This run uses the ASAP7 PDK with modified .lib files. The gates' delay, capacitance and power values were changed, so the results differ from those of the original ASAP7. The other PDK files (.lef, .gds, wire RC) are unchanged.

--- src/rtl/rr_out_arbiter_pkg.sv ---
// -----------------------------------------------------------------------------
// rr_out_arbiter_pkg
// Shared router definitions: input-port index constants, the default number of
// requesting ports and the output-arbiter state encoding.
// -----------------------------------------------------------------------------
package rr_out_arbiter_pkg;

    localparam int NPORTS  = 5;

    localparam int P_LOCAL = 0;
    localparam int P_NORTH = 1;
    localparam int P_EAST  = 2;
    localparam int P_SOUTH = 3;
    localparam int P_WEST  = 4;

    typedef enum logic [0:0] {
        ST_IDLE   = 1'b0,
        ST_LOCKED = 1'b1
    } state_e;

endpackage

--- src/rtl/rr_out_arbiter_pick.sv ---
// -----------------------------------------------------------------------------
// rr_pick
// Purely combinational circular priority encoder. Scans req & ~mask starting
// at index ptr (ptr, ptr+1, ... wrapping modulo NPORTS) and reports the first
// set bit both as a one-hot vector and as a binary index.
//
// Ports
//   req    [NPORTS-1:0]  request vector
//   mask   [NPORTS-1:0]  1 = exclude this input from the scan
//   ptr    [PW-1:0]      highest-priority index (must be < NPORTS)
//   onehot [NPORTS-1:0]  one-hot winner, all-zero when nothing is eligible
//   index  [PW-1:0]      binary winner index, 0 when nothing is eligible
// -----------------------------------------------------------------------------
module rr_pick #(
    parameter int NPORTS = 5,
    parameter int PW     = 3
) (
    input  logic [NPORTS-1:0] req,
    input  logic [NPORTS-1:0] mask,
    input  logic [PW-1:0]     ptr,
    output logic [NPORTS-1:0] onehot,
    output logic [PW-1:0]     index
);

    localparam logic [PW:0] NP_W = (PW+1)'(NPORTS);

    logic [NPORTS-1:0] eligible_s;
    logic [PW:0]       sum_s;
    logic [PW-1:0]     pos_s;
    logic              hit_s;
    logic              found_s;

    assign eligible_s = req & ~mask;

    // Walk the inputs in circular priority order; only the first eligible one wins.
    always_comb begin
        onehot  = {NPORTS{1'b0}};
        index   = {PW{1'b0}};
        sum_s   = {(PW+1){1'b0}};
        pos_s   = {PW{1'b0}};
        hit_s   = 1'b0;
        found_s = 1'b0;
        for (int k = 0; k < NPORTS; k++) begin
            sum_s         = {1'b0, ptr} + (PW+1)'(k);
            pos_s         = (sum_s >= NP_W) ? PW'(sum_s - NP_W) : sum_s[PW-1:0];
            hit_s         = eligible_s[pos_s] & ~found_s;
            onehot[pos_s] = hit_s;
            index         = hit_s ? pos_s : index;
            found_s       = found_s | hit_s;
        end
    end

endmodule

--- src/rtl/rr_out_arbiter.sv ---
// -----------------------------------------------------------------------------
// rr_out_arbiter
// Round-robin arbiter for one router output port. Issues a registered one-hot
// grant to one of NPORTS inputs and, in wormhole mode, keeps it until the
// owner's tail flit transfers so packets never interleave on the port.
//
// Build option
//   RR_WORMHOLE_LOCK_EN  defined   : grant held head-through-tail.
//                        undefined : per-flit arbitration, tail ignored.
//
// Ports
//   clk        clock, rising edge
//   rst        synchronous active-low reset
//   req        [NPORTS-1:0] input i holds a flit routed here
//   tail       [NPORTS-1:0] flit presented by input i is a packet tail
//   out_ready  downstream credit available this cycle
//   grant      [NPORTS-1:0] registered one-hot grant (or zero)
//   fire       combinational: owner flit transfers this cycle
//   busy       registered: a packet owns the port
// -----------------------------------------------------------------------------
module rr_out_arbiter #(
    parameter int NPORTS  = rr_out_arbiter_pkg::NPORTS,
    parameter int RST_PTR = 0
) (
    input  logic              clk,
    input  logic              rst,
    input  logic [NPORTS-1:0] req,
    input  logic [NPORTS-1:0] tail,
    input  logic              out_ready,
    output logic [NPORTS-1:0] grant,
    output logic              fire,
    output logic              busy
);

    import rr_out_arbiter_pkg::*;

    localparam int PW = (NPORTS > 1) ? $clog2(NPORTS) : 1;

    state_e            state_r;
    state_e            state_n_s;
    logic [NPORTS-1:0] grant_r;
    logic [NPORTS-1:0] grant_n_s;
    logic [PW-1:0]     ptr_r;
    logic [PW-1:0]     ptr_n_s;
    logic              busy_r;
    logic              busy_n_s;
    logic [NPORTS-1:0] mask_s;
    logic [NPORTS-1:0] pick_onehot_s;
    logic [PW-1:0]     pick_index_s;
    logic              pick_valid_s;
    logic              fire_s;
    logic              release_s;

    // Explicit wrap: the last input hands priority back to input 0.
    function automatic logic [PW-1:0] ptr_after(input logic [PW-1:0] idx);
        ptr_after = (idx == PW'(NPORTS-1)) ? {PW{1'b0}} : idx + PW'(1);
    endfunction

    // grant_r is zero in IDLE, so fire can only assert for a current owner.
    assign fire_s = (|(grant_r & req)) & out_ready;

`ifdef RR_WORMHOLE_LOCK_EN
    logic owner_tail_s;

    assign owner_tail_s = |(grant_r & tail);
    assign release_s    = fire_s & owner_tail_s;
    // The releasing owner may not immediately win again; in IDLE grant_r is zero.
    assign mask_s       = grant_r;
`else
    logic others_s;
    logic unused_tail_s;

    assign unused_tail_s = ^tail;
    assign others_s      = |(req & ~grant_r);
    assign release_s     = fire_s;
    // The owner is excluded only when someone else is waiting for the port.
    assign mask_s        = others_s ? grant_r : {NPORTS{1'b0}};
`endif

    rr_pick #(
        .NPORTS (NPORTS),
        .PW     (PW)
    ) u_pick (
        .req    (req),
        .mask   (mask_s),
        .ptr    (ptr_r),
        .onehot (pick_onehot_s),
        .index  (pick_index_s)
    );

    assign pick_valid_s = |pick_onehot_s;

    // Next-state, next-grant and next-pointer selection.
    always_comb begin
        state_n_s = state_r;
        grant_n_s = grant_r;
        ptr_n_s   = ptr_r;
        case (state_r)
            ST_IDLE: begin
                if (pick_valid_s) begin
                    state_n_s = ST_LOCKED;
                    grant_n_s = pick_onehot_s;
                    ptr_n_s   = ptr_after(pick_index_s);
                end else begin
                    state_n_s = ST_IDLE;
                    grant_n_s = {NPORTS{1'b0}};
                end
            end
            ST_LOCKED: begin
                if (release_s && pick_valid_s) begin
                    state_n_s = ST_LOCKED;
                    grant_n_s = pick_onehot_s;
                    ptr_n_s   = ptr_after(pick_index_s);
                end else if (release_s) begin
                    state_n_s = ST_IDLE;
                    grant_n_s = {NPORTS{1'b0}};
                end else begin
                    // Stalled downstream or owner bubble: keep everything.
                    state_n_s = ST_LOCKED;
                    grant_n_s = grant_r;
                end
            end
            default: begin
                state_n_s = ST_IDLE;
                grant_n_s = {NPORTS{1'b0}};
                ptr_n_s   = PW'(RST_PTR);
            end
        endcase
        // LOCKED always carries a non-zero grant, so this also equals |grant.
        busy_n_s = (state_n_s == ST_LOCKED);
    end

    // State, grant, pointer and busy registers with synchronous reset.
    always_ff @(posedge clk) begin
        if (!rst) begin
            state_r <= ST_IDLE;
            grant_r <= {NPORTS{1'b0}};
            ptr_r   <= PW'(RST_PTR);
            busy_r  <= 1'b0;
        end else begin
            state_r <= state_n_s;
            grant_r <= grant_n_s;
            ptr_r   <= ptr_n_s;
            busy_r  <= busy_n_s;
        end
    end

    assign grant = grant_r;
    assign busy  = busy_r;
    assign fire  = fire_s;

endmodule

--- config.mk ---
export PLATFORM = asap7
export DESIGN_NAME = rr_out_arbiter
export DESIGN_NICKNAME = d
export VERILOG_FILES = /design/src/rtl/rr_out_arbiter_pkg.sv /design/src/rtl/rr_out_arbiter_pick.sv /design/src/rtl/rr_out_arbiter.sv
export SDC_FILE = /design/constraint.sdc
export NUM_CORES = 1
export LEC_CHECK = 0
export BUFFER_PORTS_ARGS = -buffer_cell BUFx2_ASAP7_75t_R
export CAP_MARGIN = 10
export CORE_MARGIN = 0.5
export CORE_UTILIZATION = 50
export CORNER = WC
export CTS_BUF_LIST = BUFx4_ASAP7_75t_R BUFx8_ASAP7_75t_R
export DETAILED_ROUTE_END_ITERATION = 6
export HOLD_SLACK_MARGIN = 5.0
export PLACE_DENSITY_LB_ADDON = 0.2
export SETUP_SLACK_MARGIN = 5.0
export SYNTH_ARGS = -nofsm -noshare
export SYNTH_HDL_FRONTEND = slang
export SYNTH_HIERARCHICAL = 1
export SYNTH_MINIMUM_KEEP_SIZE = 0
export SYNTH_SLANG_ARGS = --single-unit
export WC_NLDM_LIB_FILES = /design/modified/asap7sc7p5t_AO_RVT_SS_nldm_211120.lib /design/modified/asap7sc7p5t_INVBUF_RVT_SS_nldm_220122.lib /design/modified/asap7sc7p5t_OA_RVT_SS_nldm_211120.lib /design/modified/asap7sc7p5t_SIMPLE_RVT_SS_nldm_211120.lib /design/modified/asap7sc7p5t_SEQ_RVT_SS_nldm_220123.lib
--- constraint.sdc ---
# times in ps, capacitances in fF
create_clock -name clk -period 930 [get_ports clk]
set_clock_uncertainty 15 [all_clocks]
set_input_delay 93 -clock clk [delete_from_list [all_inputs] [get_ports clk]]
set_output_delay 93 -clock clk [all_outputs]
set_load 3 [all_outputs]
--- asap7_excerpts/config.mk ---
# From asap7/config.mk (excerpt)
# A value set with ?= is a default, which the design's own settings replace.
export DONT_USE_CELLS          = *x1p*_ASAP7* *xp*_ASAP7*
export DONT_USE_CELLS          += SDF* ICG*
export MIN_ROUTING_LAYER       ?= M2
export MIN_CLK_ROUTING_LAYER   ?= M4
export MAX_ROUTING_LAYER       ?= M7
--- asap7_excerpts/tech.lef ---
# From asap7/lef/asap7_tech_1x_201209.lef (excerpt)
LAYER M2
  TYPE ROUTING ;
  DIRECTION HORIZONTAL ;
  WIDTH 0.018 ;
  PITCH 0.045 0.036 ;
END M2
LAYER M3
  TYPE ROUTING ;
  DIRECTION VERTICAL ;
  PITCH 0.036 ;
  WIDTH 0.018 ;
END M3
LAYER M4
  TYPE ROUTING ;
  DIRECTION HORIZONTAL ;
  PITCH 0.048 ;
  WIDTH 0.024 ;
END M4
LAYER M5
  TYPE ROUTING ;
  DIRECTION VERTICAL ;
  PITCH 0.048 ;
  WIDTH 0.024 ;
END M5
LAYER M6
  TYPE ROUTING ;
  DIRECTION HORIZONTAL ;
  PITCH 0.064 ;
  WIDTH 0.032 ;
END M6
LAYER M7
  TYPE ROUTING ;
  DIRECTION VERTICAL ;
  PITCH 0.064 ;
  WIDTH 0.032 ;
  TYPE ROUTING ;
  DIRECTION VERTICAL ;
END M7
# From asap7/lef/asap7sc7p5t_28_R_1x_220121a.lef (excerpt)
SITE asap7sc7p5t
  CLASS CORE ;
  SIZE 0.054 BY 0.270 ;
END asap7sc7p5t
--- asap7_excerpts/setRC.tcl ---
# From asap7/setRC.tcl (excerpt)
# kohm/um and fF/um, for estimates until the routed wires are extracted.
set_layer_rc -layer M2 -resistance 4.62311E-02 -capacitance 1.84542E-01
set_layer_rc -layer M3 -resistance 3.63251E-02 -capacitance 1.53955E-01
set_layer_rc -layer M4 -resistance 2.03083E-02 -capacitance 1.89434E-01
set_layer_rc -layer M5 -resistance 1.93005E-02 -capacitance 1.71593E-01
set_layer_rc -layer M6 -resistance 1.18619E-02 -capacitance 1.76146E-01
set_layer_rc -layer M7 -resistance 1.25311E-02 -capacitance 1.47030E-01
set_wire_rc -signal -resistance 3.23151E-02 -capacitance 1.73323E-01
set_wire_rc -clock -resistance 5.13971E-02 -capacitance 1.44549E-01
--- asap7_excerpts/modified/cells.lib ---
/* modified .lib: these are not the original PDK's values */
/* An excerpt, not the whole library; the values are the modified ones that the flow read. Cells:
   for some kinds of gate, the type with the most instances after synthesis of run 1. Some cells of
   the worst setup path after synthesis of run 1 are included. Delay tables are given for some arcs
   of that path, cut to the rows and columns near its slews and loads. Of an arc's conditions, only
   those that set its delay on the path are kept. Further tables are examples, with their first few
   index points only. Units and nominal conditions, the same in each file, are given once.
   Everything else is left out. */
/* /design/modified/asap7sc7p5t_AO_RVT_SS_nldm_211120.lib (modified) */
library (asap7sc7p5t_AO_RVT_SS_nldm_211120) {
  delay_model : table_lookup;
  capacitive_load_unit (1,ff);
  leakage_power_unit : "1pW";
  time_unit : "1ps";
  voltage_unit : "1V";
  nom_voltage : 0.63;
  lu_table_template (delay_template_7x7_x1) {
    variable_1 : input_net_transition;
    variable_2 : total_output_net_capacitance;
  }
  power_lut_template (power_template_7x7_x1) {
    variable_1 : input_transition_time;
    variable_2 : total_output_net_capacitance;
  }
  cell (AO21x1_ASAP7_75t_R) {
    area : 0.08748;
    leakage_power () {
      value : 2329.53;
    }
    pin (Y) {
      direction : output;
      function : "(A1 * A2) + (B)";
      max_capacitance : 46.08;
      internal_power () {
        related_pin : "B";
        when : "(!A1 * !A2)";
        rise_power (power_template_7x7_x1) {
          index_1 ("5, 10, 20");
          index_2 ("0.72, 1.44, 2.88");
          values ( \
            "0.130456, 0.134736, 0.138007", \
            "0.126678, 0.131123, 0.134702", \
            "0.11973, 0.123663, 0.128116" \
          );
        }
      }
    }
    pin (A1) {
      direction : input;
      capacitance : 0.524796;
      rise_capacitance : 0.524796;
      fall_capacitance : 0.517201;
    }
    pin (A2) {
      direction : input;
      capacitance : 0.538817;
      rise_capacitance : 0.538574;
      fall_capacitance : 0.538817;
    }
    pin (B) {
      direction : input;
      capacitance : 0.539724;
      rise_capacitance : 0.535848;
      fall_capacitance : 0.539724;
    }
  }
  cell (AOI221x1_ASAP7_75t_R) {
    area : 0.20412;
    pin (Y) {
      direction : output;
      function : "(!A1 * !B1 * !C) + (!A1 * !B2 * !C) + (!A2 * !B1 * !C) + (!A2 * !B2 * !C)";
      max_capacitance : 46.08;
      timing () {
        related_pin : "A1";
        timing_sense : negative_unate;
        timing_type : combinational;
        when : "(A2 * !B1 * !B2 * !C)";
        cell_fall (delay_template_7x7_x1) {
          index_1 ("20, 40");
          index_2 ("1.44, 2.88");
          values ( \
            "22.4865, 31.2334", \
            "27.1645, 35.9668" \
          );
        }
      }
    }
    pin (A1) {
      direction : input;
      capacitance : 0.837301;
      rise_capacitance : 0.825006;
      fall_capacitance : 0.837301;
    }
    pin (A2) {
      direction : input;
      capacitance : 0.791243;
      rise_capacitance : 0.787261;
      fall_capacitance : 0.791243;
    }
    pin (B1) {
      direction : input;
      capacitance : 0.838577;
      rise_capacitance : 0.830104;
      fall_capacitance : 0.838577;
    }
    pin (B2) {
      direction : input;
      capacitance : 0.797878;
      rise_capacitance : 0.794906;
      fall_capacitance : 0.797878;
    }
    pin (C) {
      direction : input;
      capacitance : 0.832953;
      rise_capacitance : 0.832953;
      fall_capacitance : 0.831226;
    }
  }
}
/* /design/modified/asap7sc7p5t_INVBUF_RVT_SS_nldm_220122.lib (modified) */
library (asap7sc7p5t_INVBUF_RVT_SS_nldm_211120) {
  lu_table_template (delay_template_7x7_x1) {
    variable_1 : input_net_transition;
    variable_2 : total_output_net_capacitance;
  }
  cell (BUFx2_ASAP7_75t_R) {
    area : 0.0729;
    leakage_power () {
      value : 4450.72;
    }
    pin (Y) {
      direction : output;
      function : "A";
      max_capacitance : 92.16;
    }
    pin (A) {
      direction : input;
      capacitance : 0.693905;
      rise_capacitance : 0.693905;
      fall_capacitance : 0.693734;
    }
  }
  cell (BUFx3_ASAP7_75t_R) {
    area : 0.08748;
    pin (Y) {
      direction : output;
      function : "A";
      max_capacitance : 92.16;
      timing () {
        related_pin : "A";
        timing_sense : positive_unate;
        timing_type : combinational;
        cell_fall (delay_template_7x7_x1) {
          index_1 ("10, 20, 40");
          index_2 ("2.88, 5.76, 11.52");
          values ( \
            "26.8367, 31.9129, 40.9061", \
            "30.1287, 35.2174, 44.218", \
            "36.363, 41.4708, 50.4678" \
          );
        }
      }
    }
    pin (A) {
      direction : input;
      capacitance : 0.805159;
      rise_capacitance : 0.805089;
      fall_capacitance : 0.805159;
    }
  }
  cell (INVx1_ASAP7_75t_R) {
    area : 0.04374;
    leakage_power () {
      value : 799.089;
    }
    pin (Y) {
      direction : output;
      function : "!A";
      max_capacitance : 46.08;
      timing () {
        related_pin : "A";
        timing_sense : negative_unate;
        timing_type : combinational;
        cell_rise (delay_template_7x7_x1) {
          index_1 ("5, 10");
          index_2 ("0.72, 1.44");
          values ( \
            "6.85586, 10.0901", \
            "8.0768, 11.3333" \
          );
        }
      }
    }
    pin (A) {
      direction : input;
      capacitance : 0.555615;
      rise_capacitance : 0.555615;
      fall_capacitance : 0.554988;
    }
  }
}
/* /design/modified/asap7sc7p5t_OA_RVT_SS_nldm_211120.lib (modified) */
library (asap7sc7p5t_OA_RVT_SS_nldm_211120) {
  lu_table_template (delay_template_7x7_x1) {
    variable_1 : input_net_transition;
    variable_2 : total_output_net_capacitance;
  }
  cell (OA21x2_ASAP7_75t_R) {
    area : 0.10206;
    leakage_power () {
      value : 5515.45;
    }
    pin (Y) {
      direction : output;
      function : "(A1 * B) + (A2 * B)";
      max_capacitance : 92.16;
    }
    pin (A1) {
      direction : input;
      capacitance : 0.456574;
      rise_capacitance : 0.452415;
      fall_capacitance : 0.456574;
    }
    pin (A2) {
      direction : input;
      capacitance : 0.483202;
      rise_capacitance : 0.483202;
      fall_capacitance : 0.482509;
    }
    pin (B) {
      direction : input;
      capacitance : 0.473131;
      rise_capacitance : 0.473131;
      fall_capacitance : 0.467737;
    }
  }
  cell (OAI21x1_ASAP7_75t_R) {
    area : 0.11664;
    pin (Y) {
      direction : output;
      function : "(!A1 * !A2) + (!B)";
      max_capacitance : 46.08;
      timing () {
        related_pin : "B";
        timing_sense : negative_unate;
        timing_type : combinational;
        when : "(!A1 * A2)";
        cell_rise (delay_template_7x7_x1) {
          index_1 ("20, 40, 80");
          index_2 ("0.72, 1.44, 2.88");
          values ( \
            "13.127, 16.0985, 20.9088", \
            "17.3281, 21.4782, 27.9025", \
            "22.5273, 28.4069, 37.5461" \
          );
        }
      }
    }
    pin (A1) {
      direction : input;
      capacitance : 0.915134;
      rise_capacitance : 0.915134;
      fall_capacitance : 0.906447;
    }
    pin (A2) {
      direction : input;
      capacitance : 0.778187;
      rise_capacitance : 0.778187;
      fall_capacitance : 0.776524;
    }
    pin (B) {
      direction : input;
      capacitance : 1.03913;
      rise_capacitance : 1.03831;
      fall_capacitance : 1.03913;
    }
  }
}
/* /design/modified/asap7sc7p5t_SIMPLE_RVT_SS_nldm_211120.lib (modified) */
library (asap7sc7p5t_SIMPLE_RVT_SS_nldm_211120) {
  lu_table_template (delay_template_7x7_x1) {
    variable_1 : input_net_transition;
    variable_2 : total_output_net_capacitance;
  }
  power_lut_template (power_template_7x7_x1) {
    variable_1 : input_transition_time;
    variable_2 : total_output_net_capacitance;
  }
  cell (AND2x2_ASAP7_75t_R) {
    area : 0.08748;
    leakage_power () {
      value : 2755.32;
    }
    pin (Y) {
      direction : output;
      function : "(A * B)";
      max_capacitance : 92.16;
      timing () {
        related_pin : "A";
        timing_sense : positive_unate;
        timing_type : combinational;
        cell_rise (delay_template_7x7_x1) {
          index_1 ("5, 10, 20");
          index_2 ("1.44, 2.88");
          values ( \
            "24.3652, 29.2507", \
            "25.593, 30.4761", \
            "27.8486, 32.7165" \
          );
        }
      }
      internal_power () {
        related_pin : "B";
        rise_power (power_template_7x7_x1) {
          index_1 ("5, 10, 20");
          index_2 ("1.44, 2.88, 5.76");
          values ( \
            "0.205495, 0.214449, 0.222401", \
            "0.202982, 0.211343, 0.219512", \
            "0.197727, 0.20547, 0.213184" \
          );
        }
      }
    }
    pin (A) {
      direction : input;
      capacitance : 0.398271;
      rise_capacitance : 0.398271;
      fall_capacitance : 0.389067;
    }
    pin (B) {
      direction : input;
      capacitance : 0.436445;
      rise_capacitance : 0.436;
      fall_capacitance : 0.436445;
    }
  }
  cell (MAJx2_ASAP7_75t_R) {
    area : 0.13122;
    leakage_power () {
      value : 3228.78;
    }
    pin (Y) {
      direction : output;
      function : "(A * B) + (A * C) + (B * C)";
      max_capacitance : 92.16;
      timing () {
        related_pin : "A";
        timing_sense : positive_unate;
        timing_type : combinational;
        cell_rise (delay_template_7x7_x1) {
          index_1 ("5, 10, 20");
          index_2 ("1.44, 2.88, 5.76");
          values ( \
            "26.6364, 31.5836, 40.1507", \
            "27.9177, 32.8511, 41.4286", \
            "30.6033, 35.5259, 44.0871" \
          );
        }
      }
    }
    pin (A) {
      direction : input;
      capacitance : 0.628144;
      rise_capacitance : 0.627821;
      fall_capacitance : 0.628144;
    }
    pin (B) {
      direction : input;
      capacitance : 1.18224;
      rise_capacitance : 1.17275;
      fall_capacitance : 1.18224;
    }
    pin (C) {
      direction : input;
      capacitance : 0.997362;
      rise_capacitance : 0.997362;
      fall_capacitance : 0.995433;
    }
  }
  cell (NAND2x1_ASAP7_75t_R) {
    area : 0.08748;
    leakage_power () {
      value : 2325.37;
    }
    pin (Y) {
      direction : output;
      function : "(!A) + (!B)";
      max_capacitance : 46.08;
      timing () {
        related_pin : "B";
        timing_sense : negative_unate;
        timing_type : combinational;
        cell_fall (delay_template_7x7_x1) {
          index_1 ("20, 40, 80");
          index_2 ("0.72, 1.44");
          values ( \
            "11.741, 14.8962", \
            "15.1551, 19.4879", \
            "19.3996, 25.3433" \
          );
        }
      }
    }
    pin (A) {
      direction : input;
      capacitance : 1.05438;
      rise_capacitance : 1.05438;
      fall_capacitance : 1.01736;
    }
    pin (B) {
      direction : input;
      capacitance : 1.05387;
      rise_capacitance : 1.05376;
      fall_capacitance : 1.05387;
    }
  }
  cell (NOR2x1_ASAP7_75t_R) {
    area : 0.08748;
    leakage_power () {
      value : 3016.14;
    }
    pin (Y) {
      direction : output;
      function : "(!A * !B)";
      max_capacitance : 46.08;
      timing () {
        related_pin : "B";
        timing_sense : negative_unate;
        timing_type : combinational;
        cell_fall (delay_template_7x7_x1) {
          index_1 ("40, 80");
          index_2 ("2.88, 5.76");
          values ( \
            "22.7329, 32.1908", \
            "31.0711, 42.4783" \
          );
        }
      }
    }
    pin (A) {
      direction : input;
      capacitance : 1.24107;
      rise_capacitance : 1.20528;
      fall_capacitance : 1.24107;
    }
    pin (B) {
      direction : input;
      capacitance : 1.26146;
      rise_capacitance : 1.26146;
      fall_capacitance : 1.25919;
    }
  }
  cell (OR4x1_ASAP7_75t_R) {
    area : 0.10206;
    leakage_power () {
      value : 2293.15;
    }
    pin (Y) {
      direction : output;
      function : "(A) + (B) + (C) + (D)";
      max_capacitance : 46.08;
      timing () {
        related_pin : "A";
        timing_sense : positive_unate;
        timing_type : combinational;
        cell_fall (delay_template_7x7_x1) {
          index_1 ("10, 20");
          index_2 ("0.72, 1.44");
          values ( \
            "53.6992, 60.4006", \
            "55.5118, 62.1941" \
          );
        }
      }
    }
    pin (A) {
      direction : input;
      capacitance : 0.614927;
      rise_capacitance : 0.614927;
      fall_capacitance : 0.611799;
    }
    pin (B) {
      direction : input;
      capacitance : 0.565967;
      rise_capacitance : 0.558864;
      fall_capacitance : 0.565967;
    }
    pin (C) {
      direction : input;
      capacitance : 0.561497;
      rise_capacitance : 0.552721;
      fall_capacitance : 0.561497;
    }
    pin (D) {
      direction : input;
      capacitance : 0.58269;
      rise_capacitance : 0.571973;
      fall_capacitance : 0.58269;
    }
  }
  cell (XNOR2x2_ASAP7_75t_R) {
    area : 0.16038;
    leakage_power () {
      value : 4460.75;
    }
    pin (Y) {
      direction : output;
      function : "(A * B) + (!A * !B)";
      max_capacitance : 92.16;
      timing () {
        related_pin : "A";
        timing_sense : positive_unate;
        timing_type : combinational;
        when : "B";
        cell_rise (delay_template_7x7_x1) {
          index_1 ("5, 10");
          index_2 ("1.44, 2.88, 5.76");
          values ( \
            "24.4917, 29.0116, 36.8213", \
            "25.5081, 30.0297, 37.8401" \
          );
        }
      }
    }
    pin (A) {
      direction : input;
      capacitance : 0.839038;
      rise_capacitance : 0.838281;
      fall_capacitance : 0.839038;
    }
    pin (B) {
      direction : input;
      capacitance : 0.798676;
      rise_capacitance : 0.798676;
      fall_capacitance : 0.719493;
    }
  }
}
/* /design/modified/asap7sc7p5t_SEQ_RVT_SS_nldm_220123.lib (modified) */
library (asap7sc7p5t_SEQ_RVT_SS_nldm_220123) {
  lu_table_template (delay_template_7x7) {
    variable_1 : input_net_transition;
    variable_2 : total_output_net_capacitance;
  }
  power_lut_template (passive_power_template_7x1) {
    variable_1 : input_transition_time;
  }
  cell (DFFHQNx1_ASAP7_75t_R) {
    area : 0.2916;
    leakage_power () {
      value : 4627.91;
    }
    pin (QN) {
      direction : output;
      function : "IQN";
      max_capacitance : 46.08;
      timing () {
        related_pin : "CLK";
        timing_sense : non_unate;
        timing_type : rising_edge;
        cell_rise (delay_template_7x7) {
          index_1 ("5, 10");
          index_2 ("0.72, 1.44");
          values ( \
            "42.025, 46.6862", \
            "43.1273, 47.7853" \
          );
        }
      }
    }
    pin (CLK) {
      direction : input;
      capacitance : 0.477903;
      rise_capacitance : 0.477827;
      fall_capacitance : 0.477903;
      internal_power () {
        when : "(!D * !QN)";
        fall_power (passive_power_template_7x1) {
          index_1 ("5, 10");
          values ( \
            "0.410685, 0.408771" \
          );
        }
      }
    }
    pin (D) {
      direction : input;
      capacitance : 0.561457;
      rise_capacitance : 0.561457;
      fall_capacitance : 0.554963;
    }
    ff (IQN,IQNN) {
      clocked_on : "CLK";
      next_state : "!D";
    }
  }
}
# results with the modified .lib
; ---- Yosys cells after proc, flatten, opt, wreduce, memory -nomap -nowiden
; Cells that the tools add are included.
[totals]
word_cells = 108
register_bits = 9
out_inout_bits = 7
[op_classes]
n_bitwise = 19
addsub = 10
order_cmp = 15
n_eq_ne = 4
n_mux = 47
n_reduce_logical = 10
[op_table]
columns = operator, n
row1 = 3-bit two-way mux, 13
row2 = 5-bit bitwise AND, 4
row3 = 5-bit bitwise mux, 4
row4 = "3-bit by 4-bit < comparator with 1-bit output, second input constant", 5
row5 = 5-bit two-way mux, 4
row6 = "4-bit by 3-bit greater-or-equal comparator with 1-bit output, second input constant", 4
row7 = 1-bit binary-select mux with 3-bit select, 5
row8 = 1-bit demux with 3-bit select, 5
row9 = "3-bit by 1-bit greater-or-equal comparator with 1-bit output, second input constant", 5
row10 = 5-bit OR reduction, 3
row11 = "3-bit subtractor, second input constant", 5
row12 = 1-bit two-way mux, 13
row13 = 5-bit inverter, 2
row14 = 5-bit one-hot mux with 2 select lines, 1
row15 = "3-bit by 2-bit adder with 4-bit output, second input constant", 2
row16 = 1-bit logical AND, 6
row17 = 3-bit one-hot mux with 2 select lines, 1
row18 = 1-bit bitwise AND, 5
row19 = 1-bit inverter, 5
row20 = "3-bit by 1-bit adder with 4-bit output, second input constant", 1
row21 = "3-bit by 3-bit adder with 4-bit output, second input constant", 1
row22 = "3-bit by 1-bit adder with 3-bit output, second input constant", 1
row23 = "3-bit equality test, second input constant", 1
row24 = "3-bit greater-or-equal comparator, second input constant", 1
row25 = other kinds (6), 8

; ---- Longest topological paths before layout
; Gate-level depths: netlist of run 1.
[depth]
depth_word = 24
depth_mapped = 19

; ---- By module
; The synthesis of run 1 kept the hierarchy.
[modules_own_cells]
columns = module, area_per_inst_um2, cells_per_inst, instances
row1 = rr_pick, 15.805, 153, 1
row2 = rr_out_arbiter, 8.194, 70, 1

; ---- Least setup slack after synthesis of run 1
; Ideal clock, no wire load.
[synth_path]
kind = input-to-reg
start = input req[2]
end = register ptr_r[1]
cell_stages = 17
setup_slack_ps = 174.7
t_arrival_ps = 735.6
setup_ps = 4.7
required_time_ps = 910.3
path_buffers = 2
cell_sequence = AO22x1 -> AO221x1 -> AOI21x1 -> NOR2x1 -> OR5x1 -> OAI21x1 -> AOI221x1 -> OA211x2 -> BUFx3 -> OA21x2 -> OR4x1 -> OR5x1 -> OAI21x1 -> AO21x2 -> NAND2x1 -> OA211x2 -> BUFx6f
[synth_via]
elab_chain_cells = 23
elab_cells_between_ends = 50
cone_classes = add/sub: 1 / eq/ne: 3 / mux: 24 / bitwise: 17 / reduce/logical: 5
[synth_lines]
columns = item, line
row1 = start: declaration, rr_out_arbiter.sv:27  ; input logic [NPORTS-1:0] req,
row2 = 5-bit bitwise AND (*), rr_out_arbiter.sv:74  ; assign others_s = |(req & ~grant_r);
row3 = 5-bit OR reduction (*), rr_out_arbiter.sv:74
row4 = 5-bit two-way mux (*), rr_out_arbiter.sv:77  ; assign mask_s = others_s ? grant_r : {NPORTS{1'b0}};
row5 = named net mask_s[3], rr_out_arbiter.sv:47  ; logic [NPORTS-1:0] mask_s;
row6 = 5-bit inverter (*), rr_out_arbiter_pick.sv:33  ; assign eligible_s = req & ~mask;
row7 = 5-bit bitwise AND (*), rr_out_arbiter_pick.sv:33
row8 = 1-bit binary-select mux with 3-bit select, rr_out_arbiter_pick.sv:46  ; hit_s = eligible_s[pos_s] & ~found_s;
row9 = 1-bit two-way mux (implied by the code), rr_out_arbiter_pick.sv:46
row10 = [... 9 more ...], n/a
row11 = 1-bit inverter, rr_out_arbiter_pick.sv:46
row12 = 1-bit bitwise AND, rr_out_arbiter_pick.sv:46
row13 = 5-bit bitwise mux (*), rr_out_arbiter_pick.sv:47  ; onehot[pos_s] = hit_s;
row14 = named net pick_onehot_s[3], rr_out_arbiter.sv:48  ; logic [NPORTS-1:0] pick_onehot_s;
row15 = 5-bit OR reduction (*), rr_out_arbiter.sv:91  ; assign pick_valid_s = |pick_onehot_s;
row16 = 1-bit logical AND, rr_out_arbiter.sv:110  ; if (release_s && pick_valid_s) begin
row17 = 2-bit by 1-bit != test with 1-bit output (no source line), n/a
row18 = 2-bit AND reduction (no source line) (*), n/a
row19 = end signal: assignment, rr_out_arbiter.sv:138  ; ptr_r <= PW'(RST_PTR);
row20 = end signal: assignment, rr_out_arbiter.sv:143  ; ptr_r <= ptr_n_s;
row21 = end: declaration, rr_out_arbiter.sv:43  ; logic [PW-1:0] ptr_r;
; The timed path passes the listed nets; every way through them passes the cells marked *. The select of a mux whose other input is x is not followed.
; A chain may end at the register's enable or synchronous reset.

; ---- Worst setup path in the final report of run 1
[layout_path]
start = register ptr_r[1]
end = register ptr_r[0]
[layout_via]
elab_chain_cells = 20
elab_cells_between_ends = 86
cone_classes = add/sub: 10 / order compare: 15 / eq/ne: 3 / mux: 38 / bitwise: 12 / reduce/logical: 8
[layout_lines]
columns = item, line
row1 = 3-bit by 1-bit adder with 4-bit output (tied with other cells), rr_out_arbiter_pick.sv:44  ; sum_s = {1'b0, ptr} + (PW+1)'(k);
row2 = 4-bit by 3-bit greater-or-equal comparator with 1-bit output (tied with other cells), rr_out_arbiter_pick.sv:45  ; pos_s = (sum_s >= NP_W) ? PW'(sum_s - NP_W) : sum_s[PW-1:0];
row3 = 3-bit two-way mux / 1-bit binary-select mux with 3-bit select (equally long branches), "rr_out_arbiter_pick.sv:45, rr_out_arbiter_pick.sv:46"
row4 = 1-bit binary-select mux with 3-bit select / 1-bit two-way mux (equally long branches), rr_out_arbiter_pick.sv:46
row5 = 1-bit two-way mux (implied by the code) / 1-bit inverter (equally long branches), rr_out_arbiter_pick.sv:46
row6 = 1-bit bitwise AND, rr_out_arbiter_pick.sv:46
row7 = 1-bit OR, rr_out_arbiter_pick.sv:49  ; found_s = found_s | hit_s;
row8 = 1-bit inverter, rr_out_arbiter_pick.sv:46
row9 = [... 5 more ...], n/a
row10 = 1-bit inverter, rr_out_arbiter_pick.sv:46
row11 = 1-bit bitwise AND, rr_out_arbiter_pick.sv:46
row12 = 5-bit bitwise mux (*), rr_out_arbiter_pick.sv:47
row13 = named net pick_onehot_s[3], rr_out_arbiter.sv:48
row14 = 5-bit OR reduction (*), rr_out_arbiter.sv:91
row15 = 1-bit logical AND, rr_out_arbiter.sv:110
row16 = 2-bit by 1-bit != test with 1-bit output (no source line), n/a
row17 = 2-bit AND reduction (no source line) (*), n/a
; Marks and branches as above.

; ---- The excerpt's cells in the synthesized netlist of run 1
[synth_cell_usage]
columns = cell, n, total_area_um2
row1 = AND2x2, 29, 2.537
row2 = INVx1, 26, 1.137
row3 = AO21x1, 16, 1.400
row4 = OA21x2, 13, 1.327
row5 = NOR2x1, 13, 1.137
row6 = NAND2x1, 10, 0.875
row7 = DFFHQNx1, 9, 2.624
row8 = BUFx2, 6, 0.437
row9 = OR4x1, 5, 0.510
row10 = MAJx2, 4, 0.525
row11 = OAI21x1, 4, 0.467
row12 = AOI221x1, 3, 0.612
row13 = BUFx3, 3, 0.262
row14 = XNOR2x2, 2, 0.321
row15 = types not in the excerpt (27), 80, 9.827
row16 = total, 223, 23.999

; ---- Slew, load and delay along the worst setup path after synthesis of run 1
; Ideal clock, no wire load.
[synth_launch]
kind = input-to-reg
input_arrival_ps = 93.0
[synth_arcs]
columns = cell, pins, edges, input_slew_ps, output_load_fF, cell_delay_ps, out_arrival_ps
row1 = AO22x1, B1 to Y, fall to fall, 0.0, 0.46, 23.3, 116.3
row2 = AO221x1, C to Y, fall to fall, 10.4, 1.52, 35.3, 151.5
row3 = AOI21x1, B to Y, fall to rise, 18.5, 5.05, 31.9, 183.4
row4 = NOR2x1, B to Y, rise to fall, 55.2, 3.22, 27.1, 210.5
row5 = OR5x1, D to Y, fall to fall, 29.5, 1.04, 82.0, 292.5
row6 = OAI21x1, B to Y, fall to rise, 31.5, 1.27, 18.3, 310.8
row7 = AOI221x1, A1 to Y, rise to fall, 31.7, 2.42, 31.2, 342.0
row8 = OA211x2, C to Y, fall to fall, 44.6, 0.81, 66.7, 408.7
row9 = BUFx3, A to Y, fall to fall, 21.3, 3.75, 32.1, 440.8
row10 = OA21x2, B to Y, fall to fall, 18.1, 0.61, 27.1, 467.8
row11 = OR4x1, A to Y, fall to fall, 13.8, 0.87, 55.8, 523.6
row12 = OR5x1, B to Y, fall to fall, 25.5, 1.50, 79.1, 602.7
row13 = OAI21x1, B to Y, fall to rise, 36.9, 0.54, 15.7, 618.4
row14 = AO21x2, B to Y, rise to rise, 25.4, 4.17, 26.5, 644.9
row15 = NAND2x1, B to Y, rise to fall, 25.4, 0.32, 10.7, 655.6
row16 = OA211x2, B to Y, fall to fall, 10.6, 1.53, 55.0, 710.5
row17 = BUFx6f, A to Y, fall to fall, 25.0, 0.55, 25.0, 735.6
[synth_path_end]
t_arrival_ps = 735.6
required_time_ps = 910.3
setup_slack_ps = 174.7

# results with the modified .lib
==> summary.md, run 1 <==
| Metric | Value |
|---|---|
| Area Growth Syn to Fin | 6.26% |
| Count of buffers from port buffering | 14 |
| Vertical extent of the die | 7.93 um |
| Routed vias/inst | 7.58 |
| Cell types occupying the most area after synthesis | DFFHQNx1_ASAP7_75t_R, AND2x2_ASAP7_75t_R, AO21x1_ASAP7_75t_R, OA21x2_ASAP7_75t_R, AND3x1_ASAP7_75t_R |
| Share of the synthesized area in compound gates (AO/OA/AOI/OAI) | 0.375 |
| Max Buffers Root-to-Sink | 2 |
| Combined flip-flop and latch cell area | 2.62 um2 |
| Number of maximum-capacitance violations | 0 |
| Wire length the detailed router placed on M2 | 201 um |
| Crit path kind | flip-flop to flip-flop |
| Delay of the slowest cell on the worst path | 89 ps |
| Via count | 2106 |
| Number of clock buffers inserted by TritonCTS | 3 |
| Share of synthesized cell area in and, or, nand and nor gates | 0.359 |
| Layout Cell Area excl Fill | 25.5 um2 |
| TritonCTS clock tree | done |
| Routed wirelength normalized by instance count | 1.87 um |
| Number of nets in the final layout | 242 |
| CP Launch Type | flip-flop |
| Worst max-slew margin expressed relative to the limit | 0.291 |
| Post-Route Utilization | 0.551 |
| Pin count of the biggest net entering global routing | 27 |
| H-Tree Level Count | 1 |
| Sink of the worst hold path | busy |
| Largest family of logic cells by synthesized area | compound AO/OA/AOI/OAI gates |
| Endpoint type of the worst setup path | flip-flop |
| Inserted Diodes | 0 |
| Top sig layer | M5 |
| Post-Synthesis Cells | 223 |
| Cell area after placement | 25.2 um2 |
| Tmin final | 759 ps |
| Sink count of the clock tree | 9 |
| Clock tree root driver cell | BUFx4_ASAP7_75t_R |
| Unrepaired setup endpoints after global routing | false |
| Source of the worst register-to-register timing path | ptr_r[1] |
| Maximum clock frequency | 1320 MHz |
| Pre-Repair DR Iteration Count | 2 |
| Adder and majority gate portion of the synthesized area | 0.0219 |
| CTS-repair resized insts | 0 |
| GRT Total Usage | 0.107 |
| Routability congestion estimate from global placement | 0.550 |
| Cell Area, Synth | 24.0 um2 |
| FP Rows | 25 |
| Static leakage | 500 nW |
| Worst Path Max Fanout | 17 |
| Number of global-route vias before repair | 1753 |
| Hold path start | rst |
| DPL Wire Length | 409 um |
| Number of hold violations in the final report | 0 |
| Proportion of register bits with asynchronous set or reset after synthesis | 0 |
| Hold-fix buffers at CTS | 0 |
| Number of flip-flops and latches in the synthesized netlist | 9 |
| Power per cell area | 7210 nW/um2 |
| Post-CTS setup buffers | 0 |
| Distinct cell type count of the synthesized netlist | 41 |
| Minimum setup slack among reg-to-reg paths | 171 ps |
| IO Count | 20 |
| Worst-path cell with the longest stage delay | OR5x1_ASAP7_75t_R |
| Number of cells on the worst hold path | 2 |
| Worst IR drop on VDD | 1.40 mV |
| Number of DRC markers in iteration 0 | 65 |
| Clock transition time at the flip-flop clock pins of the worst setup and hold paths | 20 ps |
| Drc violations | 0 |
| Xor/xnor share of the synthesized area | 0.0267 |
| Slew at the pin closest to its max-slew limit | 227 ps |
| Total Power | 0.184 mW |
| Avg Cell Area, Syn | 0.108 um2 |
| Leading cell types by count after synthesis | AND2x2_ASAP7_75t_R, INVx1_ASAP7_75t_R, AO21x1_ASAP7_75t_R |
| Commonest register cell after synthesis | DFFHQNx1_ASAP7_75t_R |
| Wire length on M4 | 49 um |
| Net Count, Synth | 236 |
| Die ar. | 62.9 um2 |
| Width of the chip | 7.93 um |
| Series of cell instances along the critical path | INVx1 -> INVx1 -> OR5x1 -> OAI21x1 -> AOI221x1 -> OA211x2 -> OA21x2 -> OR4x1 -> OR5x1 -> OAI21x1 -> AO21x2 -> AND2x2 -> OA21x2 |
| Final antenna-violating net count | 0 |
| Setup violations, final | 0 |
| Cell with the most instances after synthesis | AND2x2_ASAP7_75t_R |
| Fraction of layout instances using a drive strength above 1 | 0.382 |
| Area of the multi-input gates | 18.8 um2 |
| Type of the worst min-delay path | primary input to flip-flop |
| Fraction of the yosys area taken by sequential cells | 0.109 |
| Initial standard-cell utilization of the core | 0.518 |
| Placeable core region | 46.3 um2 |
| Fraction of the cycle the final worst path needs | 0.816 |
| Fill cell count | 272 |
| Total gr overflow | 0 |
| Endpoint of the most critical register-to-register path | ptr_r[0] |
| Cell accounting for the most synthesized area | DFFHQNx1_ASAP7_75t_R |
| Synth top area share | 0.109 |
| Final number of max-transition violations | 0 |
| Total of warnings raised by yosys | 33 |
| Global-route wire length before repair | 817 um |
| Aggregate routed wire length | 519 um |
| Status | completed |
| Number of cell instances on the worst register-to-register path | 13 |
| Required @ worst endpoint | 966 ps |
| Clock insertion delay at the later pin of the skew report | 61 ps |
| Wire length on M3 | 256 um |
| TNS Setup | 0 ps |
| Arrival time worst endpoint | 795 ps |
-- power by group --
group          total, mW  leakage, nW  internal, mW  switching (mW)
Sequential        0.0188         36.1        0.0147         0.00413
Clock            0.00778         12.1       0.00440         0.00337
Combinational      0.157          452        0.0833          0.0736
-- per-layer routing --
layer  global-route usage  vias up
M5                 0.0153        0
M7                      0        -
M1                      -      817
M6                      0        0
M2                  0.269     1115
M3                  0.216      154
M4                0.00766       20
-- logic make-up (layout without fill, tap and decap cells) --
kind of cell | count (synthesis) | after routing
xor+xnor | 4 | 4
flops | 9 | 9
compound gates | 73 | 73
fa+ha+maj | 4 | 4
simple gates | 92 | 92
buf+inv | 41 | 46
-- sequential cells by signal (all words and copies together), names as in the netlist --
register,cells
grant,5
busy,1
ptr_r,3
-- metrics by stage --
step,cells,hold slack [ps],worst slack (ps)
after global placement,274,77.9,131
after CTS,278,71.3,182
final,278,72.0,171
after global routing,278,70.9,152
after floorplan,223,83.3,175
after detailed placement,274,79.2,129
-- layout make-up --
cell class                      count  area share
Timing Repair Buffer               15      0.0429
Tap cell                           50      0.0572
Multi-Input combinational cell    173       0.736
Sequential cell                     9       0.103
Clock buffer                        3      0.0120
Inverter                           27      0.0469
Clock inverter                      1     0.00172
-- layout by cell type, fill, tap and decap left out, drive strengths merged --
master,instances
OR5,3
AOI22,2
OA21,13
AND4,3
OR3,5
AO211,2
AO21,17
NOR3,2
OA22,1
AO32,5
INV,28
OA211,6
AO221,7
NOR2,14
NAND2,10
OA31,1
AOI211,2
AOI221,3
OR2,3
OR4,5
AND5,1
XNOR2,2
NAND3,1
AOI21,4
AND3,15
OAI21,4
XOR2,2
DFFHQN,9
BUF,18
OA222,1
MAJ,4
AND2,30
AO22,5
-- critical path: cells and delay by family, from the launching register on --
| family | cells | cell delay [ps] |
|---|---|---|
| AND/OR/NAND/NOR | 4 | 260 |
| AO/OA/AOI/OAI | 7 | 258 |
| buffers and inverters | 2 | 155 |
| flip-flops | 1 | 52 |
-- worst max-delay path by stage --
| stage | depth (start not counted) | slack [ps] | from | end |
|---|---|---|---|---|
| 6_report | 13 | 171 | ptr_r[1] | ptr_r[0] |
| 5_1_grt | 13 | 152 | ptr_r[1] | ptr_r[0] |
| 4_1_cts | 13 | 182 | ptr_r[1] | ptr_r[0] |
| 3_5_place_dp | 16 | 129 | req[0] | ptr_r[0] |
| 3_3_place_gp | 16 | 131 | req[0] | ptr_r[0] |
| 2_1_floorplan | 17 | 175 | req[2] | ptr_r[1] |
No activity file was read; power rests on OpenSTA's default activity.
==> run 2, diff against run 1 <==
ABC_AREA = 1   (was default)
clock period = 635 ps   (was 930 ps; I/O delays follow)
# results with the modified .lib
==> summary.md, run 2 <==
| Metric | Value |
|---|---|
| Status | completed |
| Share of power burned in combinational logic | 0.867 (+0.012) |
| Sw frac | 0.553 (+0.112) |
| Number of cells on the worst hold path | 3 (+1) |
| Distinct cell type count of the synthesized netlist | 32 (-22%) |
| Commonest register cell after synthesis | DFFHQNx1_ASAP7_75t_R |
| Worst max-slew margin expressed relative to the limit | 0.613 (+0.322) |
| Proportion of register bits with asynchronous set or reset after synthesis | 0 (unchanged) |
| Pin count of the biggest net entering global routing | 13 (-52%) |
| Power per cell area | 9160 nW/um2 (+27%) |
| Part of the power in registers | 0.089 (-0.013) |
| Avg Cell Area, Syn | 0.101 um2 (-5.8%) |
| Clock network fraction of total power | 0.044 (+0.002) |
| Required @ worst endpoint | 668 ps (-298 ps) |
| Cell Area, Synth | 25.6 um2 (+6.9%) |
| Worst Path Max Fanout | 7 (-10) |
| Initial standard-cell utilization of the core | 0.516 (-0.00200) |
| Post-Route Utilization | 0.575 (+0.0243) |
| Net Count, Synth | 266 (+13%) |
| Pre-Repair DR Iteration Count | 2 (unchanged) |
| Flip-flop count of the largest register after layout | 5 (unchanged) |
| Minimum setup slack among reg-to-reg paths | 34 ps (-137 ps) |
| Post-Synthesis Cells | 253 (+13%) |
| Routability congestion estimate from global placement | 0.527 (-4.3%) |
| Area Growth Syn to Fin | 11.4% |
| Total gr overflow | 0 (unchanged) |
| CP Launch Type | flip-flop |
| Post-Place Cells | 323 (+18%) |
| Sink count of the clock tree | 9 (unchanged) |
| Number of maximum-capacitance violations | 0 (unchanged) |
| Tightest hold margin | 50.0 ps (-22.0 ps) |
| Hold-fix buffers at CTS | 0 (unchanged) |
| Vertical extent of the die | 8.16 um (+2.9%) |
| Static leakage | 528 nW (+5.7%) |
| Post-CTS setup buffers | 0 (unchanged) |
| Sink of the worst hold path | ptr_r[1] |
| Leading cell types by count after synthesis | INVx1_ASAP7_75t_R, AOI21x1_ASAP7_75t_R, NAND2x1_ASAP7_75t_R |
| Wire length the detailed router placed on M2 | 195 um (-3.0%) |
| Number of hold violations in the final report | 0 (unchanged) |
| Final antenna-violating net count | 0 (unchanged) |
| Synth top area share | 0.218 (+0.109) |
| Endpoint of the most critical register-to-register path | ptr_r[2] |
| Tmin final | 601 ps (-158 ps) |
| Die ar. | 66.6 um2 (+6.0%) |
| Series of cell instances along the critical path | AOI22x1 -> NAND2x1 -> AO21x1 -> NAND2x1 -> INVx1 -> INVx1 -> NAND2x1 -> INVx1 -> AOI21x1 -> INVx2 -> AOI22x1 -> INVx1 -> AOI21x1 -> NAND2x2 -> NOR3x2 -> NAND2x1 -> NAND2x1 -> INVx1 -> AND4x1 -> AOI21x1 -> NAND2x1 -> AOI21x1 |
| Clock tree root driver cell | BUFx4_ASAP7_75t_R |
| Wire length on M4 | 18 um (-63%) |
| H-Tree Level Count | 1 (unchanged) |
| Arrival time worst endpoint | 633 ps (-162 ps) |
| Max Buffers Root-to-Sink | 2 (unchanged) |
| TNS Setup | 0 ps (unchanged) |
| Worst-path cell with the longest stage delay | DFFHQNx1_ASAP7_75t_R |
| FP Rows | 26 (+4.0%) |
| Number of clock buffers inserted by TritonCTS | 3 (unchanged) |
| Fraction of the yosys area taken by sequential cells | 0.102 (-0.00703) |
| Cell accounting for the most synthesized area | AOI21x1_ASAP7_75t_R |
| Clock insertion delay at the later pin of the skew report | 61 ps (about the same) |
| Width of the chip | 8.16 um (+2.9%) |
| Cell types occupying the most area after synthesis | AOI21x1_ASAP7_75t_R, NAND2x1_ASAP7_75t_R, DFFHQNx1_ASAP7_75t_R, NOR2x1_ASAP7_75t_R, INVx1_ASAP7_75t_R |
| Count of buffers from port buffering | 14 (unchanged) |
| Number of cell instances on the worst register-to-register path | 22 (+9) |
| Number of flip-flops and latches in the synthesized netlist | 9 (unchanged) |
| Fraction of the cycle the final worst path needs | 0.946 (+0.130) |
| Type of the worst min-delay path | flip-flop to flip-flop |
| Number of nets in the final layout | 289 (+19%) |
| Total of warnings raised by yosys | 33 (unchanged) |
| Routed vias/inst | 5.89 (-22%) |
| Inserted Diodes | 0 (unchanged) |
| DPL Wire Length | 392 um (-4.1%) |
| Global-route wire length before repair | 761 um (-6.9%) |
| Clock transition time at the flip-flop clock pins of the worst setup and hold paths | 20 ps (about the same) |
| Layout Cells excl Fill | 327 (+18%) |
| Number of global-route vias before repair | 1766 (+0.74%) |
| Cell internal power dissipation | 0.117 mW (+14%) |
| Worst IR drop on VDD | 1.68 mV (+20%) |
| Setup violations, final | 0 (unchanged) |
| Most frequent cell on the critical path | NAND2x1_ASAP7_75t_R |
| Wire length on M3 | 222 um (-13%) |
| GRT Total Usage | 0.0888 (-0.0178) |
| IO Count | 20 (unchanged) |
| Fraction of layout instances using a drive strength above 1 | 0.233 (-0.149) |
| Aggregate routed wire length | 443 um (-15%) |
| Cell with the most instances after synthesis | INVx1_ASAP7_75t_R |
| Maximum clock frequency | 1670 MHz (+26%) |
| Delay of the slowest cell on the worst path | 59 ps (-30 ps) |
| Hold path start | ptr_r[1] |
| TritonCTS clock tree | done |
| Routed wirelength normalized by instance count | 1.35 um (-27%) |
| Slew at the pin closest to its max-slew limit | 124 ps (-103 ps) |
| Crit path kind | flip-flop to flip-flop |
| Drc violations | 0 (unchanged) |
| Source of the worst register-to-register timing path | grant[2] |
| Placeable core region | 49.7 um2 (+7.3%) |
| Most frequent cells in the layout | INVx1_ASAP7_75t_R, AOI21x1_ASAP7_75t_R, NAND2x1_ASAP7_75t_R, NOR2x1_ASAP7_75t_R, BUFx2_ASAP7_75t_R |
| Final number of max-transition violations | 0 (unchanged) |
| Via count | 1926 (-8.5%) |
| Unrepaired setup endpoints after global routing | false |
| Endpoint type of the worst setup path | flip-flop |
| Switch Pwr | 0.145 mW (+78%) |
| CTS-repair resized insts | 0 (unchanged) |
| Most common cell after layout, fill and taps aside | INVx1_ASAP7_75t_R |
| Number of DRC markers in iteration 0 | 7 (-89%) |
==> run 2: final cells by class <==
class / instances / area (um2)
inverter: 70 / 3.40
tap: 52 / 1.52
timing repair buffer: 22 / 1.62
fill: 310 / 21.1
multi-input combinational: 170 / 19.1
sequential: 9 / 2.62
clock inverter: 1 / 0.0437
clock buffer: 3 / 0.306
==> run 2: power groups by stage <==
stage | clock network (mW) | registers [mW] | logic, mW
2_1_floorplan | 0 | 0.0234 | 0.207
3_3_place_gp | 0 | 0.0238 | 0.226
3_5_place_dp | 0 | 0.0237 | 0.227
4_1_cts | 0.0117 | 0.0234 | 0.228
5_1_grt | 0.0123 | 0.0236 | 0.237
6_report | 0.0115 | 0.0234 | 0.227
==> run 2: worst max-delay path: cells and delay by family, from the launching register on <==
| kind | cells | cell delay [ps] |
|---|---|---|
| DFF | 1 | 59 |
| and+or+nand+nor | 9 | 235 |
| buffers and inverters | 6 | 84 |
| AOI/OAI and AO/OA | 7 | 187 |
==> run 2: worst max path at each step <==
| stage | slack (ps) | startpoint | end |
|---|---|---|---|
| global route | 6 | grant[2] | ptr_r[2] |
| floorplan | 53 | req[2] | ptr_r[0] |
| CTS | 34 | grant[2] | ptr_r[2] |
| detailed placement | 2 | req[0] | ptr_r[2] |
| global placement | 5 | req[0] | ptr_r[2] |
| finish | 34 | grant[2] | ptr_r[2] |
==> run 2: per-layer routing <==
layer / GRT usage / part of all wire
M2: 0.218 / 0.44
M3: 0.179 / 0.50
M4: 0.0180 / 0.041
M5: 0.0130 / 0.016
M6: 0 / 0
M7: 0 / 0
==> run 2: logic make-up (layout without fill, tap and decap cells) <==
| kind of cell | Yosys count | after routing | share of synthesized area |
|---|---|---|---|
| and+or+nand+nor | 90 | 90 | 0.357 |
| xor gates and xnor gates | 5 | 5 | 0.0313 |
| DFF | 9 | 9 | 0.102 |
| buffers and inverters | 74 | 96 | 0.155 |
| AOI/OAI and AO/OA | 75 | 75 | 0.355 |
==> run 2: per-stage QoR <==
step                      power, mW  setup WS [ps]  instance area, um2
after global placement        0.250           5.03                28.2
final                         0.262           34.4                28.6
after global routing          0.273           5.77                28.6
after detailed placement      0.251           1.65                28.2
after CTS                     0.263           34.2                28.6
after floorplan               0.231           52.9                25.6
